--- src/rtl/btn_sequence_unit_pkg.sv ---
// btn_seq_pkg: button indices, FSM states, unlock sequence and stage codes
package btn_seq_pkg;
  localparam int BTN_L = 0;
  localparam int BTN_D = 1;
  localparam int BTN_R = 2;
  localparam int BTN_C = 3;
  localparam int BTN_U = 4;
  localparam logic [4:0] LDR_MASK = 5'b11111 & ~((5'(1) << BTN_C) | (5'(1) << BTN_U));
  localparam int SEQ [0:2] = '{BTN_D, BTN_L, BTN_R};
  typedef enum logic [2:0] {
    S_IDLE   = 3'd0,
    S_WAIT_D = 3'd1,
    S_WAIT_L = 3'd2,
    S_WAIT_R = 3'd3,
    S_DONE   = 3'd4
  } state_t;
  localparam logic [1:0] STG_WAIT_D = 2'd0;
  localparam logic [1:0] STG_WAIT_L = 2'd1;
  localparam logic [1:0] STG_WAIT_R = 2'd2;
  localparam logic [1:0] STG_DONE   = 2'd3;
  function automatic logic [1:0] stage_of(state_t s);
    return s == S_WAIT_L ? STG_WAIT_L : s == S_WAIT_R ? STG_WAIT_R : s == S_DONE ? STG_DONE : STG_WAIT_D;
  endfunction
endpackage

--- src/rtl/btn_sequence_unit_if.sv ---
// btn_sequence_unit_if: buttons in, press pulses and sequence progress out
interface btn_sequence_unit_if;
  logic       arm;
  logic [4:0] btn_raw;
  logic [4:0] press;
  logic [1:0] stage;
  logic       done;
  logic       err;
  modport master (output arm, btn_raw, input press, stage, done, err);
  modport slave (input arm, btn_raw, output press, stage, done, err);
endinterface

--- src/rtl/btn_sequence_unit_debounce.sv ---
// btn_debounce: two-flop sync, stable-count debounce and registered rising-edge pulse for one button
module btn_debounce #(
  parameter int DB_CYCLES = 1_000_000,
  parameter int DB_W = 20
) (
  input  logic clk,
  input  logic rst,
  input  logic i_raw,
  output logic o_press
);
  logic r_s1, r_s2, r_db, r_db_d, r_press;
  logic [DB_W-1:0] r_cnt;
  always_ff @(posedge clk) begin
    if (rst) begin
      r_s1 <= 1'b0;
      r_s2 <= 1'b0;
      r_db <= 1'b0;
      r_db_d <= 1'b0;
      r_press <= 1'b0;
      r_cnt <= '0;
    end else begin
      r_s1 <= i_raw;
      r_s2 <= r_s1;
      r_db_d <= r_db;
      r_press <= r_db & ~r_db_d;
      if (r_s2 == r_db) r_cnt <= '0;
      else if (r_cnt == DB_W'(DB_CYCLES - 1)) begin
        r_db <= r_s2;
        r_cnt <= '0;
      end else r_cnt <= r_cnt + 1'b1;
    end
  end
  assign o_press = r_press;
endmodule

--- src/rtl/btn_sequence_unit.sv ---
// btn_sequence_unit: debounced button pulses and D->L->R unlock tracker; BTN_SEQ_TIMEOUT_EN adds a per-step timeout
module btn_sequence_unit
  import btn_seq_pkg::*;
#(
  parameter int DB_CYCLES = 1_000_000,
  parameter int DB_W = 20
`ifdef BTN_SEQ_TIMEOUT_EN
  , parameter int TIMEOUT_CYCLES = 500_000_000
`endif
) (
  input logic clk,
  input logic rst,
  btn_sequence_unit_if.slave bus
);
  state_t r_state;
  state_t w_adv;
  logic [1:0] r_stage, w_step;
  logic r_done, r_err;
  logic [4:0] w_press, w_exp, w_ldr;
  logic w_valid, w_wrong, w_tmo, w_in_lr;
  for (genvar g = 0; g < 5; g++) begin : g_btn
    btn_debounce #(.DB_CYCLES(DB_CYCLES), .DB_W(DB_W)) u_db (
      .clk(clk), .rst(rst), .i_raw(bus.btn_raw[g]), .o_press(w_press[g])
    );
  end
  assign w_in_lr = r_state == S_WAIT_L || r_state == S_WAIT_R;
  assign w_step = r_state == S_WAIT_L ? 2'd1 : r_state == S_WAIT_R ? 2'd2 : 2'd0;
  assign w_exp = 5'(1) << SEQ[w_step];
  assign w_ldr = w_press & LDR_MASK;
  assign w_valid = w_ldr == w_exp;
  assign w_wrong = w_ldr != '0 && !w_valid;
  assign w_adv = r_state == S_WAIT_D ? S_WAIT_L : r_state == S_WAIT_L ? S_WAIT_R : S_DONE;
`ifdef BTN_SEQ_TIMEOUT_EN
  localparam int TW = $clog2(TIMEOUT_CYCLES + 1);
  logic [TW-1:0] r_tmo;
  // restarts on every step advance so each of WAIT_L/WAIT_R gets a full window
  always_ff @(posedge clk) begin
    if (rst || !w_in_lr || w_valid) r_tmo <= '0;
    else r_tmo <= r_tmo + 1'b1;
  end
  assign w_tmo = w_in_lr && r_tmo == TW'(TIMEOUT_CYCLES - 1);
`else
  assign w_tmo = 1'b0;
`endif
  always_ff @(posedge clk) begin
    if (rst || !bus.arm) begin
      r_state <= S_IDLE;
      r_stage <= STG_WAIT_D;
      r_done <= 1'b0;
      r_err <= 1'b0;
    end else if (r_state == S_IDLE) begin
      r_state <= S_WAIT_D;
      r_err <= 1'b0;
    end else if (r_state != S_DONE && w_valid) begin
      r_state <= w_adv;
      r_stage <= stage_of(w_adv);
      r_done <= w_adv == S_DONE;
      r_err <= 1'b0;
    end else if (r_state != S_DONE && (w_wrong || w_tmo)) begin
      r_state <= S_WAIT_D;
      r_stage <= STG_WAIT_D;
      r_err <= 1'b1;
    end else r_err <= 1'b0;
  end
  assign bus.press = w_press;
  assign bus.stage = r_stage;
  assign bus.done = r_done;
  assign bus.err = r_err;
endmodule

--- src/flat_wrapper.sv ---
// flat-port wrapper written by rule: the top's interface ports become plain ports
module btn_sequence_unit_flat import btn_seq_pkg::*;
#(
  parameter int DB_CYCLES = 1_000_000,
  parameter int DB_W = 20

)
  (clk, rst, bus_arm, bus_btn_raw, bus_press, bus_stage, bus_done, bus_err);
  btn_sequence_unit_if bus_i ();
  input logic clk;
  input logic rst;
  input wire logic [$bits(bus_i.arm)-1:0] bus_arm;
  input wire logic [$bits(bus_i.btn_raw)-1:0] bus_btn_raw;
  output wire logic [$bits(bus_i.press)-1:0] bus_press;
  output wire logic [$bits(bus_i.stage)-1:0] bus_stage;
  output wire logic [$bits(bus_i.done)-1:0] bus_done;
  output wire logic [$bits(bus_i.err)-1:0] bus_err;
  assign bus_i.arm = bus_arm;
  assign bus_i.btn_raw = bus_btn_raw;
  assign bus_press = bus_i.press;
  assign bus_stage = bus_i.stage;
  assign bus_done = bus_i.done;
  assign bus_err = bus_i.err;
  btn_sequence_unit #(.DB_CYCLES(DB_CYCLES), .DB_W(DB_W)) u_core (.clk(clk), .rst(rst), .bus(bus_i));
endmodule
--- config.mk ---
export PLATFORM = ihp-sg13g2
export DESIGN_NAME = btn_sequence_unit_flat
export DESIGN_NICKNAME = d
export VERILOG_FILES = /design/src/rtl/btn_sequence_unit_pkg.sv /design/src/rtl/btn_sequence_unit_if.sv /design/src/rtl/btn_sequence_unit_debounce.sv /design/src/rtl/btn_sequence_unit.sv /design/src/flat_wrapper.sv
export SDC_FILE = /design/constraint.sdc
export NUM_CORES = 1
export LEC_CHECK = 0
export ABC_CLOCK_PERIOD_IN_PS = 3100
export BUFFER_PORTS_ARGS = -buffer_cell sg13g2_buf_2
export CAP_MARGIN = 15
export CORE_ASPECT_RATIO = 1.5
export CORE_UTILIZATION = 55
export CTS_BUF_LIST = sg13g2_buf_4 sg13g2_buf_8
export CTS_CLUSTER_SIZE = 5
export DETAILED_ROUTE_END_ITERATION = 16
export PLACE_DENSITY = 0.73
export REMOVE_ABC_BUFFERS = 1
export SETUP_SLACK_MARGIN = 0.02
export SYNTH_ARGS = -nofsm -noshare
export SYNTH_HDL_FRONTEND = slang
export SYNTH_SLANG_ARGS = --single-unit
--- constraint.sdc ---
create_clock -name clk -period 3.1 [get_ports clk]
set_input_delay 0.62 -clock clk [delete_from_list [all_inputs] [get_ports clk]]
set_output_delay 0.62 -clock clk [all_outputs]
set_load 0.05 [all_outputs]
Word level (Yosys, flattened, before mapping)
Index checks and enable logic that the tools add are counted.

Bits in writable memories: 0. Memories kept: 0. Output and inout bits: 9. Flip-flop bits (word level): 132. Bits in read-only memories: 0. Bits in latches: 0. Logic and storage cells: 117.

Eq/ne operators: 18. Order comparisons: 1. Add/subtract/negate cells: 5. Div/mod/pow operators: 0. Mux-type cells: 16. Bitwise operators: 17. Multipliers: 0. Reductions and logical operators: 24. Shift operators: 1.

Operator list (number): 20-bit by 1-bit adder with 20-bit output, second input constant (5); 20-bit == test, second input constant (5); 32-bit binary-select mux with 2-bit select (1); 32-bit two-way mux (2); 1-bit by 32-bit left shift with 5-bit output, first input constant (1); 3-bit OR reduction (6); 2-bit two-way mux (7); 2-bit AND reduction (7); 3-bit by 2-bit == test with 1-bit output, second input constant (4); 3-bit two-way mux (4); 1-bit inverter (11); 1-bit AND (5); 1-bit == test (5); 3-bit by 5-bit == test with 1-bit output (1); 5-bit nonzero test (1); 3-bit by 1-bit == test with 1-bit output, second input constant (1); 3-bit == test, second input constant (1); 3-bit greater-or-equal comparator, second input constant (1); 1-bit logical AND (3); 3-bit logical NOT (1); 3-bit inequality test, second input constant (1); 2-bit inverter with 3-bit output (1); 3-bit nonzero test (1); 1-bit logical NOT (2); other kinds (4) (5).

Depth between registers and ports, before layout
Gate-level depths: netlist of run 1.

Word-level depth: 15. Depth in mapped cells: 8. Depth with buffers taken out: 5.

Cells and area by module
Synthesis of run 1 repeated with hierarchy kept, for this count alone.

Cell total of the unflattened synthesis: 722. Area total of the unflattened synthesis: 12697.1 sq um.

Modules (own cells, without submodules): btn_debounce (cells each 132, instances 5, sequential area each 1224.7 sq um, area an instance 2360.5 sq um); btn_sequence_unit (cells each 62, instances 1, sequential area each 342.9 sq um, area an instance 894.4 sq um).

Least setup slack after synthesis of run 1
Ideal clock, no wire load.

Path kind: input to register. Start: input rst. End: register u_core.g_btn[1].u_db.r_cnt[17]. Stages on the path: 7. Path slack: 1.667 ns. Path buffers: 3. Arrival time: 1.311 ns. Library setup time: 0.121 ns. Path through: buf_1 > inv_1 > nand2_1 > nand2b_1 > buf_2 > buf_2 > nor2_1.

Cells in the longest elaborated chain, start to end: 1.

RTL lines: from (decl) (RTL line flat_wrapper.sv:11) `input logic rst;`; 3-bit OR reduction (no line); to (signal assigned) (RTL line btn_sequence_unit_debounce.sv:30) `end else r_cnt <= r_cnt + 1'b1;`; to (decl) (RTL line btn_sequence_unit_debounce.sv:12) `logic [DB_W-1:0] r_cnt;`.

Every way passes these cells. A chain may end at the register's enable or synchronous reset.

Worst setup path in the final report of run 1
Start: register u_core.g_btn[3].u_db.r_cnt[0]. End: register u_core.g_btn[3].u_db.r_cnt[15].

Cells in the longest elaborated chain, start to end: 2. Elaborated cells on any way between the ends: 3. Classes of those cells: add/sub (1); eq/ne (1); reduce/logical (1).

RTL lines (RTL line): from (decl) (btn_sequence_unit_debounce.sv:12); from (signal assigned) (btn_sequence_unit_debounce.sv:30); branches (longest 2 deep; another with 20-bit by 1-bit adder with 20-bit output).

Several ways; the timed one is not identified.

==> results.sh, run 1 <==
export IMPL_hold_violations=0
export IMPL_die_area_mm2=0.0323
export IMPL_ys_seq_elements=132
export IMPL_synth_area_top_cells="dfrbpq_1 57%, xor2_1 7.4%, nor2_1 7.0%, xnor2_1 5.3%, nand4_1 2.8%"
export IMPL_cts_made_buffers=49
export IMPL_violations="max-fanout violations"
export IMPL_setup_viol_count_final=0
export IMPL_cts_root_buf="buf_8"
export IMPL_start_util=0.561
export IMPL_stdcell_area_mm2=0.0134
export IMPL_endpoint_kind="flop"
export IMPL_final_util=0.658
export IMPL_fmax_ghz=0.636
export IMPL_rows=46
export IMPL_clk_latency_ns=0.30
export IMPL_worst_pin_slew_ns=0.367
export IMPL_syn_avg_cell_area_um2=18.4
export IMPL_antenna_found_initial=0
export IMPL_cts_tree="done"
export IMPL_critical_path_class="reg -> reg"
export IMPL_post_cts_resized=0
export IMPL_start_kind="flop"
export IMPL_slew_limit_headroom=0.854
export IMPL_syn_to_final_growth_pct=17.4
export IMPL_ys_seq_area_frac=0.566
export IMPL_status="finished with violations"
export IMPL_register_area_mm2=0.00647
export IMPL_gp_congestion=0.474
export IMPL_drv_fanout=1
export IMPL_fin_cells=792
export IMPL_finalCritPeriodShare=0.507
export IMPL_min_path_type="reg -> reg"
export IMPL_ir_worst_vdd_uv=3860
export IMPL_wl_um=14900
export IMPL_critical_path_required_ns=3.27
export IMPL_drtAntennaViolNets=0
export IMPL_numPlacedInstances=739
export IMPL_clk_pin_slew_ns=0.02
export IMPL_synth_cell_types=31
export IMPL_cts_setup_buffers=0
export IMPL_synth_cells=620
export IMPL_grt_pass1_wl_um=24900
export IMPL_synth_ff_type="dfrbpq_1"
export IMPL_drv_cap=0
export IMPL_yosysTopAreaCell="dfrbpq_1"
export IMPL_leakage_nw=501
export IMPL_cts_buffer_depth=3
export IMPL_gr_total_overflow=0
export IMPL_slew_viol_final=0
export IMPL_design_power_total_mw=4.06
export IMPL_power_density_mw_per_mm2=303
export IMPL_drtPass1Iterations=4
export IMPL_first_iter_violations=193
export IMPL_grt_pass1_vias=4267
export IMPL_clock_sinks=132
export IMPL_fp_dieH_um=211
export IMPL_ys_warn_count=1
export IMPL_drive_above_1_share=0.0896
export IMPL_htreeDepth=5
export IMPL_vias_per_cell=5.36
export IMPL_syn_area_mm2=0.0114
export IMPL_dpl_cell_area_mm2=0.0122
export IMPL_grt_use_total=0.0648
export IMPL_fin_crit_ns=1.57
export IMPL_die_width_um=153
export IMPL_synth_top_cell_area_share=0.566
export IMPL_min_path_cells=1
export IMPL_place_detailed_hpwl_um=10800
export IMPL_io_pins=17
export IMPL_drc_errors=0
export IMPL_arrival_ns=1.74
export IMPL_cts_hold_repair_buffers=0
export IMPL_multi_input_area_mm2=0.00450
export IMPL_nWellTaps=0
export IMPL_ff2ff_path_depth=7
export IMPL_wl_per_cell_um=18.8
export IMPL_nets=798
export IMPL_vias=4244
export IMPL_num_antenna_cells=0
export IMPL_numPortBuffers=16
export IMPL_final_setup_skew_ns=0.00577
export IMPL_nFillCells=985
export IMPL_fin_setup_tns_ns=0
export IMPL_path_max_fanout=8
export IMPL_final_cell_mix="132 x dfrbpq_1, 132 x tiehi, 110 x nor2_1"
export IMPL_core_area_mm2=0.0204
export IMPL_grt_start_max_net_pins=17
export IMPL_rsz0062_at_grt="no"
==> flip-flops by register name, indices dropped and copies added, names as in the netlist <==
| register | flops |
|---|---|
| u_core.g_btn.u_db.r_cnt | 100 |
| u_core.g_btn.u_db.o_press | 5 |
| u_core.g_btn.u_db.r_db | 5 |
| u_core.g_btn.u_db.r_db_d | 5 |
| u_core.g_btn.u_db.r_s1 | 5 |
| u_core.g_btn.u_db.r_s2 | 5 |
| u_core.r_state | 3 |
| u_core.bus.stage | 2 |
| u_core.bus.done | 1 |
| u_core.bus.err | 1 |
==> cells by family after synthesis <==
group	count (synthesis)	share of synthesized area
muxes	5	0.00795
other	1	0.000636
and+or+nand+nor	314	0.245
xor gates and xnor gates	100	0.127
DFF	132	0.566
AOI/OAI and AO/OA	15	0.0141
buffers and inverters	53	0.0393
==> synthesized netlist by cell type, types with 2 or more instances <==
| cell type | n |
|---|---|
| a21o_1 | 2 |
| a21oi_1 | 3 |
| a221oi_1 | 2 |
| a22oi_1 | 4 |
| and2_1 | 21 |
| and3_1 | 7 |
| and3_2 | 2 |
| and4_1 | 14 |
| buf_1 | 26 |
| buf_2 | 11 |
| buf_4 | 4 |
| buf_8 | 2 |
| dfrbpq_1 | 132 |
| inv_1 | 10 |
| mux2_1 | 5 |
| nand2_1 | 38 |
| nand2b_1 | 8 |
| nand3_1 | 30 |
| nand4_1 | 29 |
| nor2_1 | 110 |
| nor2_2 | 2 |
| nor2b_1 | 28 |
| nor3_1 | 11 |
| nor4_1 | 10 |
| nor4_2 | 2 |
| o21ai_1 | 4 |
| xnor2_1 | 42 |
| xor2_1 | 58 |
==> power breakdown <==
part | internal [mW] | switching (mW)
logic | 0.0100 | 0.0325
clock network | 1.16 | 0.536
registers | 2.32 | 0.00351
==> worst max-delay path, cell delays in order, from the launching register on <==
cell and delay [ns]:
dfrbpq_1 0.23, nand4_1 0.27, nor2_1 0.11, nand4_1 0.19, nand2_1 0.19, buf_1 0.17, buf_1 0.19, nor2_1 0.08
==> final timing paths <==
check                                startpoint                             end  slack, ns
setup / recovery  u_core.g_btn[3].u_db.r_cnt[0]  u_core.g_btn[3].u_db.r_cnt[15]       1.53
hold / removal      u_core.g_btn[1].u_db.r_db_d    u_core.g_btn[1].u_db.o_press       0.22
setup reg to reg  u_core.g_btn[3].u_db.r_cnt[0]  u_core.g_btn[3].u_db.r_cnt[15]       1.53
hold reg to reg     u_core.g_btn[1].u_db.r_db_d    u_core.g_btn[1].u_db.o_press       0.22
==> area by class of cell <==
class / count / area share
clock inverter: 4 / 0.00162
tie: 132 / 0.0715
clock buffer: 49 / 0.0862
multi-input combinational: 434 / 0.335
inverter: 10 / 0.00406
sequential: 132 / 0.482
timing repair buffer: 31 / 0.0189
==> stage by stage <==
stage / hold slack (ns) / worst slack [ns]
floorplan: 0.214 / 1.76
global placement: 0.219 / 1.44
detailed placement: 0.217 / 1.33
CTS: 0.224 / 1.52
global route: 0.241 / 1.34
finish: 0.223 / 1.53
==> per-layer routing <==
layer	routed length, um	global-route usage	vias up
Metal1	-	-	2358
Metal2	9200	0.188	1827
Metal3	5310	0.0846	59
Metal4	343	0	0
Metal5	0	0	-
No activity file was read; power rests on OpenSTA's default activity.
==> run 2: changes to the inputs <==
--- a/config.mk
+++ b/config.mk
@@ -5,7 +5,7 @@
 export SDC_FILE = /design/constraint.sdc
 export NUM_CORES = 1
 export LEC_CHECK = 0
-export ABC_CLOCK_PERIOD_IN_PS = 3100
+export ABC_CLOCK_PERIOD_IN_PS = 1500
 export BUFFER_PORTS_ARGS = -buffer_cell sg13g2_buf_2
 export CAP_MARGIN = 15
 export CORE_ASPECT_RATIO = 1.5
==> constraint.sdc (replaced) <==
create_clock -name clk -period 1.5 [get_ports clk]
set_input_delay 0.3 -clock clk [delete_from_list [all_inputs] [get_ports clk]]
set_output_delay 0.3 -clock clk [all_outputs]
set_load 0.05 [all_outputs]
==> results.sh, run 2 (same netlist as run 1, synthesis figures left out) <==
export IMPL_clock_sinks=132
export IMPL_clk_pin_slew_ns=0.02
export IMPL_numPortBuffers=16
export IMPL_ir_worst_vdd_uv=6230
export IMPL_cts_made_buffers=49
export IMPL_max_stage_delay_ns=0.38
export IMPL_critical_path_class="reg -> reg"
export IMPL_place_detailed_hpwl_um=10800
export IMPL_path_max_fanout=6
export IMPL_hold_violations=0
export IMPL_cp_depth=5
export IMPL_grt_use_total=0.0655
export IMPL_multi_input_area_mm2=0.00450
export IMPL_nFillCells=966
export IMPL_vias_per_cell=5.25
export IMPL_gp_congestion=0.469
export IMPL_grt_start_max_net_pins=17
export IMPL_largest_register_ffs=100
export IMPL_r2r_slack_ns=0.17
export IMPL_nets=801
export IMPL_whs_ns=0.155
export IMPL_leakage_nw=505
export IMPL_finalCritPeriodShare=0.886
export IMPL_drc_errors=0
export IMPL_drtAntennaViolNets=0
export IMPL_register_area_mm2=0.00647
export IMPL_worstPathCellList="nand4_1 -> nor4_1 -> nand3_1 -> xor2_1 -> nor2_1"
export IMPL_worst_pin_slew_ns=0.352
export IMPL_start_util=0.561
export IMPL_final_setup_skew_ns=0.00812
export IMPL_fmax_ghz=0.752
export IMPL_wl_per_cell_um=18.6
export IMPL_clk_latency_ns=0.30
export IMPL_combPwrFrac=0.011
export IMPL_cp_top_family="simple AND/OR/NAND/NOR gates"
export IMPL_critical_path_required_ns=1.68
export IMPL_swShare=0.142
export IMPL_slew_viol_final=0
export IMPL_ff2ff_path_depth=5
export IMPL_cts_root_buf="buf_8"
export IMPL_drv_fanout=1
export IMPL_dpl_cell_area_mm2=0.0123
export IMPL_start_kind="flop"
export IMPL_setup_viol_count_final=0
export IMPL_drv_cap=0
export IMPL_drtPass1Iterations=4
export IMPL_fin_crit_ns=1.33
export IMPL_fp_dieH_um=211
export IMPL_htreeDepth=5
export IMPL_critical_path_slowest_cell="nor4_1"
export IMPL_power_density_mw_per_mm2=624
export IMPL_num_antenna_cells=0
export IMPL_p_sw_mw=1.19
export IMPL_cts_tree="done"
export IMPL_cts_buffer_depth=3
export IMPL_final_cell_mix="132 x dfrbpq_1, 132 x tiehi, 110 x nor2_1"
export IMPL_endpoint_kind="flop"
export IMPL_status="finished with violations"
export IMPL_internal_power_mw=7.20
export IMPL_wl_um=14800
export IMPL_die_width_um=153
export IMPL_syn_to_final_growth_pct=17.8
export IMPL_clockPowerShare=0.418
export IMPL_seq_power_share=0.571
export IMPL_nWellTaps=0
export IMPL_min_path_cells=2
export IMPL_first_iter_violations=203
export IMPL_grt_pass1_vias=4398
export IMPL_violations="max-fanout violations"
export IMPL_largest_register="u_core.g_btn.u_db.r_cnt"
export IMPL_die_area_mm2=0.0323
export IMPL_drive_above_1_share=0.101
export IMPL_gr_total_overflow=0
export IMPL_grt_pass1_wl_um=25100
export IMPL_arrival_ns=1.51
export IMPL_io_pins=17
export IMPL_stdcell_area_mm2=0.0135
export IMPL_rsz0062_at_grt="no"
export IMPL_cp_num_buf_inv=0
export IMPL_final_util=0.660
export IMPL_core_area_mm2=0.0204
export IMPL_fin_setup_tns_ns=0
export IMPL_min_path_type="in -> reg"
export IMPL_vias=4175
export IMPL_antenna_found_initial=0
export IMPL_slew_limit_headroom=0.860
export IMPL_rows=46
run 2: timing repair:
action,4_1_cts,5_1_grt
setup buffers,0,2
hold buffers,0,0
setup endpoints to repair,0,13
resized for setup,0,0
endpoints found under the hold margin,0,0
run 2: cell type report:
| class | instances | share of cell area |
|---|---|---|
| Sequential cell | 132 | 0.481 |
| Tie cell | 132 | 0.0712 |
| Inverter | 10 | 0.00405 |
| Multi-Input combinational cell | 434 | 0.334 |
| Clock buffer | 49 | 0.0859 |
| Timing Repair Buffer | 34 | 0.0221 |
| Clock inverter | 4 | 0.00162 |
run 2: layer usage:
metal   routed length [um]  GRT usage
Metal3                5190     0.0872
Metal5                   0          0
Metal4                 245   0.000994
Metal2                9340      0.187
run 2: power by group through the flow:
stage	registers, mW	clock network [mW]	logic, mW
finish	4.80	3.51	0.0890
global route	4.80	3.72	0.104
CTS	4.80	3.56	0.0834
detailed placement	4.83	0	0.0829
global placement	4.83	0	0.0820
floorplan	4.83	0	0.0590
run 2: worst paths after layout:
check,from,endpoint
setup / recovery,u_core.g_btn[3].u_db.r_cnt[0],u_core.g_btn[3].u_db.r_cnt[13]
hold / removal,bus_btn_raw[4],u_core.g_btn[4].u_db.r_s1
hold reg to reg,u_core.g_btn[4].u_db.r_db_d,u_core.g_btn[4].u_db.o_press
setup reg to reg,u_core.g_btn[3].u_db.r_cnt[0],u_core.g_btn[3].u_db.r_cnt[13]
run 2: per-stage QoR:
step	setup WS, ns	power, mW	instances
after floorplan	0.217	4.89	708
after global placement	0.151	4.91	740
after detailed placement	0.137	4.92	740
after CTS	0.106	8.44	793
after global routing	0.0404	8.62	795
final	0.171	8.40	795
==> run 3: changes to the inputs <==
--- a/config.mk
+++ b/config.mk
@@ -14,6 +14,7 @@
 export CTS_CLUSTER_SIZE = 5
 export DETAILED_ROUTE_END_ITERATION = 16
 export PLACE_DENSITY = 0.73
+export RECOVER_POWER = 100
 export REMOVE_ABC_BUFFERS = 1
 export SETUP_SLACK_MARGIN = 0.02
 export SYNTH_ARGS = -nofsm -noshare
==> results.sh, run 3 (same netlist as run 1, synthesis figures left out) <==
export IMPL_grt_start_max_net_pins=17
export IMPL_gr_total_overflow=0
export IMPL_nWellTaps=0
export IMPL_clock_sinks=132
export IMPL_nFillCells=979
export IMPL_critical_path_slowest_cell="and4_1"
export IMPL_hold_end="u_core.g_btn[4].u_db.r_s1"
export IMPL_rows=46
export IMPL_fin_crit_ns=1.34
export IMPL_wl_um=14700
export IMPL_fin_setup_tns_ns=0
export IMPL_vias=4194
export IMPL_setup_viol_count_final=0
export IMPL_drv_cap=0
export IMPL_start_util=0.561
export IMPL_vias_per_cell=5.28
export IMPL_clk_latency_ns=0.30
export IMPL_clockPowerShare=0.418
export IMPL_final_cell_mix="132 x dfrbpq_1, 132 x tiehi, 111 x nor2_1"
export IMPL_syn_to_final_growth_pct=17.4
export IMPL_post_cts_resized=0
export IMPL_holdCritStartpoint="bus_btn_raw[4]"
export IMPL_first_iter_violations=199
export IMPL_largest_register_ffs=100
export IMPL_htreeDepth=5
export IMPL_nets=801
export IMPL_worst_pin_slew_ns=0.350
export IMPL_drtAntennaViolNets=0
export IMPL_combPwrFrac=0.010
export IMPL_cts_root_buf="buf_8"
export IMPL_timing_rr_end="u_core.g_btn[1].u_db.r_cnt[18]"
export IMPL_gp_congestion=0.469
export IMPL_cts_made_buffers=49
export IMPL_status="finished with violations"
export IMPL_multi_input_area_mm2=0.00449
export IMPL_core_area_mm2=0.0204
export IMPL_swShare=0.141
export IMPL_critical_path_class="reg -> reg"
export IMPL_slew_viol_final=0
export IMPL_start_kind="flop"
export IMPL_p_sw_mw=1.19
export IMPL_grt_use_total=0.0655
export IMPL_worstPathCellList="and4_1 -> and3_1 -> nand4_1 -> nand2b_1 -> buf_1 -> nor2_1"
export IMPL_die_width_um=153
export IMPL_grt_pass1_wl_um=25100
export IMPL_numPortBuffers=16
export IMPL_path_max_fanout=8
export IMPL_fp_dieH_um=211
export IMPL_cts_tree="done"
export IMPL_fmax_ghz=0.747
export IMPL_violations="max-fanout violations"
export IMPL_largest_register="u_core.g_btn.u_db.r_cnt"
export IMPL_min_path_type="in -> reg"
export IMPL_grt_pass1_vias=4398
export IMPL_place_detailed_hpwl_um=10800
export IMPL_hold_violations=0
export IMPL_drc_errors=0
export IMPL_internal_power_mw=7.20
export IMPL_rsz0062_at_grt="no"
export IMPL_ff2ff_path_depth=6
export IMPL_slew_limit_headroom=0.860
export IMPL_min_path_cells=2
export IMPL_final_setup_skew_ns=0.00686
export IMPL_num_antenna_cells=0
export IMPL_ir_worst_vdd_uv=6190
export IMPL_io_pins=17
export IMPL_die_area_mm2=0.0323
export IMPL_drtPass1Iterations=4
export IMPL_endpoint_kind="flop"
export IMPL_finalCritPeriodShare=0.892
export IMPL_numPlacedInstances=740
export IMPL_arrival_ns=1.51
export IMPL_critical_path_required_ns=1.67
export IMPL_wl_per_cell_um=18.5
export IMPL_drive_above_1_share=0.0780
export IMPL_register_area_mm2=0.00647
export IMPL_dr_wl_metal3_um=5190
export IMPL_drv_fanout=1
export IMPL_cts_buffer_depth=3
export IMPL_seq_power_share=0.572
export IMPL_max_stage_delay_ns=0.23
export IMPL_fin_cells=795
export IMPL_r2r_slack_ns=0.16
export IMPL_antenna_found_initial=0
export IMPL_wl_metal2_um=9230
export IMPL_r2r_start="u_core.g_btn[1].u_db.r_cnt[0]"
export IMPL_wl_metal4_um=319
export IMPL_power_density_mw_per_mm2=625
export IMPL_clk_pin_slew_ns=0.03
export IMPL_leakage_nw=505
## run 3: cell count changes in the layout (fill, tap and decap cells not counted)
| cell | previous run | this run |
|---|---|---|
| buf_1 | 9 | 26 |
| buf_2 | 24 | 8 |
| buf_4 | 1 | 0 |
| nor2_1 | 110 | 111 |
| nor2_2 | 2 | 1 |
## run 3: per-stage QoR
stage                     hold WS [ns]  power [mW]  setup WS (ns)  instance area, um2  utilization
after floorplan                  0.214        4.89          0.217               12000            -
after CTS                        0.136        8.44          0.106               13400        0.659
final                            0.155        8.39          0.162               13400        0.659
after global placement           0.218        4.91          0.151               12300        0.602
after detailed placement         0.218        4.92          0.137               12300        0.602
after global routing             0.134        8.62         0.0237               13400        0.659
## run 3: what timing repair did
item / in CTS / in global routing
endpoints found under the setup margin: 0 / 13
setup buffers: 0 / 2
endpoints found under the hold margin: 0 / 0
hold buffers: 0 / 0
## run 3: final cells by class
cell class / count / share of cell area
Timing Repair Buffer: 34 / 0.0195
Sequential cell: 132 / 0.482
Tie cell: 132 / 0.0714
Multi-Input combinational cell: 434 / 0.335
Inverter: 10 / 0.00406
Clock inverter: 4 / 0.00162
Clock buffer: 49 / 0.0862
## run 3: worst max-delay path by stage
| stage | from | end | depth (start not counted) | slack, ns |
|---|---|---|---|---|
| 2_1_floorplan | u_core.g_btn[4].u_db.r_cnt[1] | u_core.g_btn[4].u_db.r_cnt[17] | 5 | 0.22 |
| 3_3_place_gp | u_core.g_btn[2].u_db.r_cnt[0] | u_core.g_btn[2].u_db.r_cnt[18] | 5 | 0.15 |
| 3_5_place_dp | u_core.g_btn[2].u_db.r_cnt[0] | u_core.g_btn[2].u_db.r_cnt[18] | 5 | 0.14 |
| 4_1_cts | u_core.g_btn[2].u_db.r_cnt[0] | u_core.g_btn[2].u_db.r_cnt[7] | 6 | 0.11 |
| 5_1_grt | u_core.g_btn[4].u_db.r_cnt[0] | u_core.g_btn[4].u_db.r_cnt[1] | 6 | 0.02 |
| 6_report | u_core.g_btn[1].u_db.r_cnt[0] | u_core.g_btn[1].u_db.r_cnt[18] | 6 | 0.16 |
## run 3: worst max-delay path, delay by kind of cell (launching register included)
family        cells  cell delay, ns
simple gates      5            0.79
flops             1            0.22
buf+inv           1            0.19
## run 3: power groups by stage
stage	clock [mW]	sequential, mW	combinational (mW)
floorplan	0	4.83	0.0590
global placement	0	4.83	0.0820
detailed placement	0	4.83	0.0829
CTS	3.56	4.80	0.0834
global route	3.72	4.80	0.103
finish	3.50	4.80	0.0877
## run 3: per-layer routing
layer	GRT usage	part of all wire	vias to the layer above
Metal1	-	-	2365
Metal4	0.000994	0.022	2
Metal2	0.187	0.63	1763
Metal3	0.0872	0.35	64
Metal5	0	0.000068	-
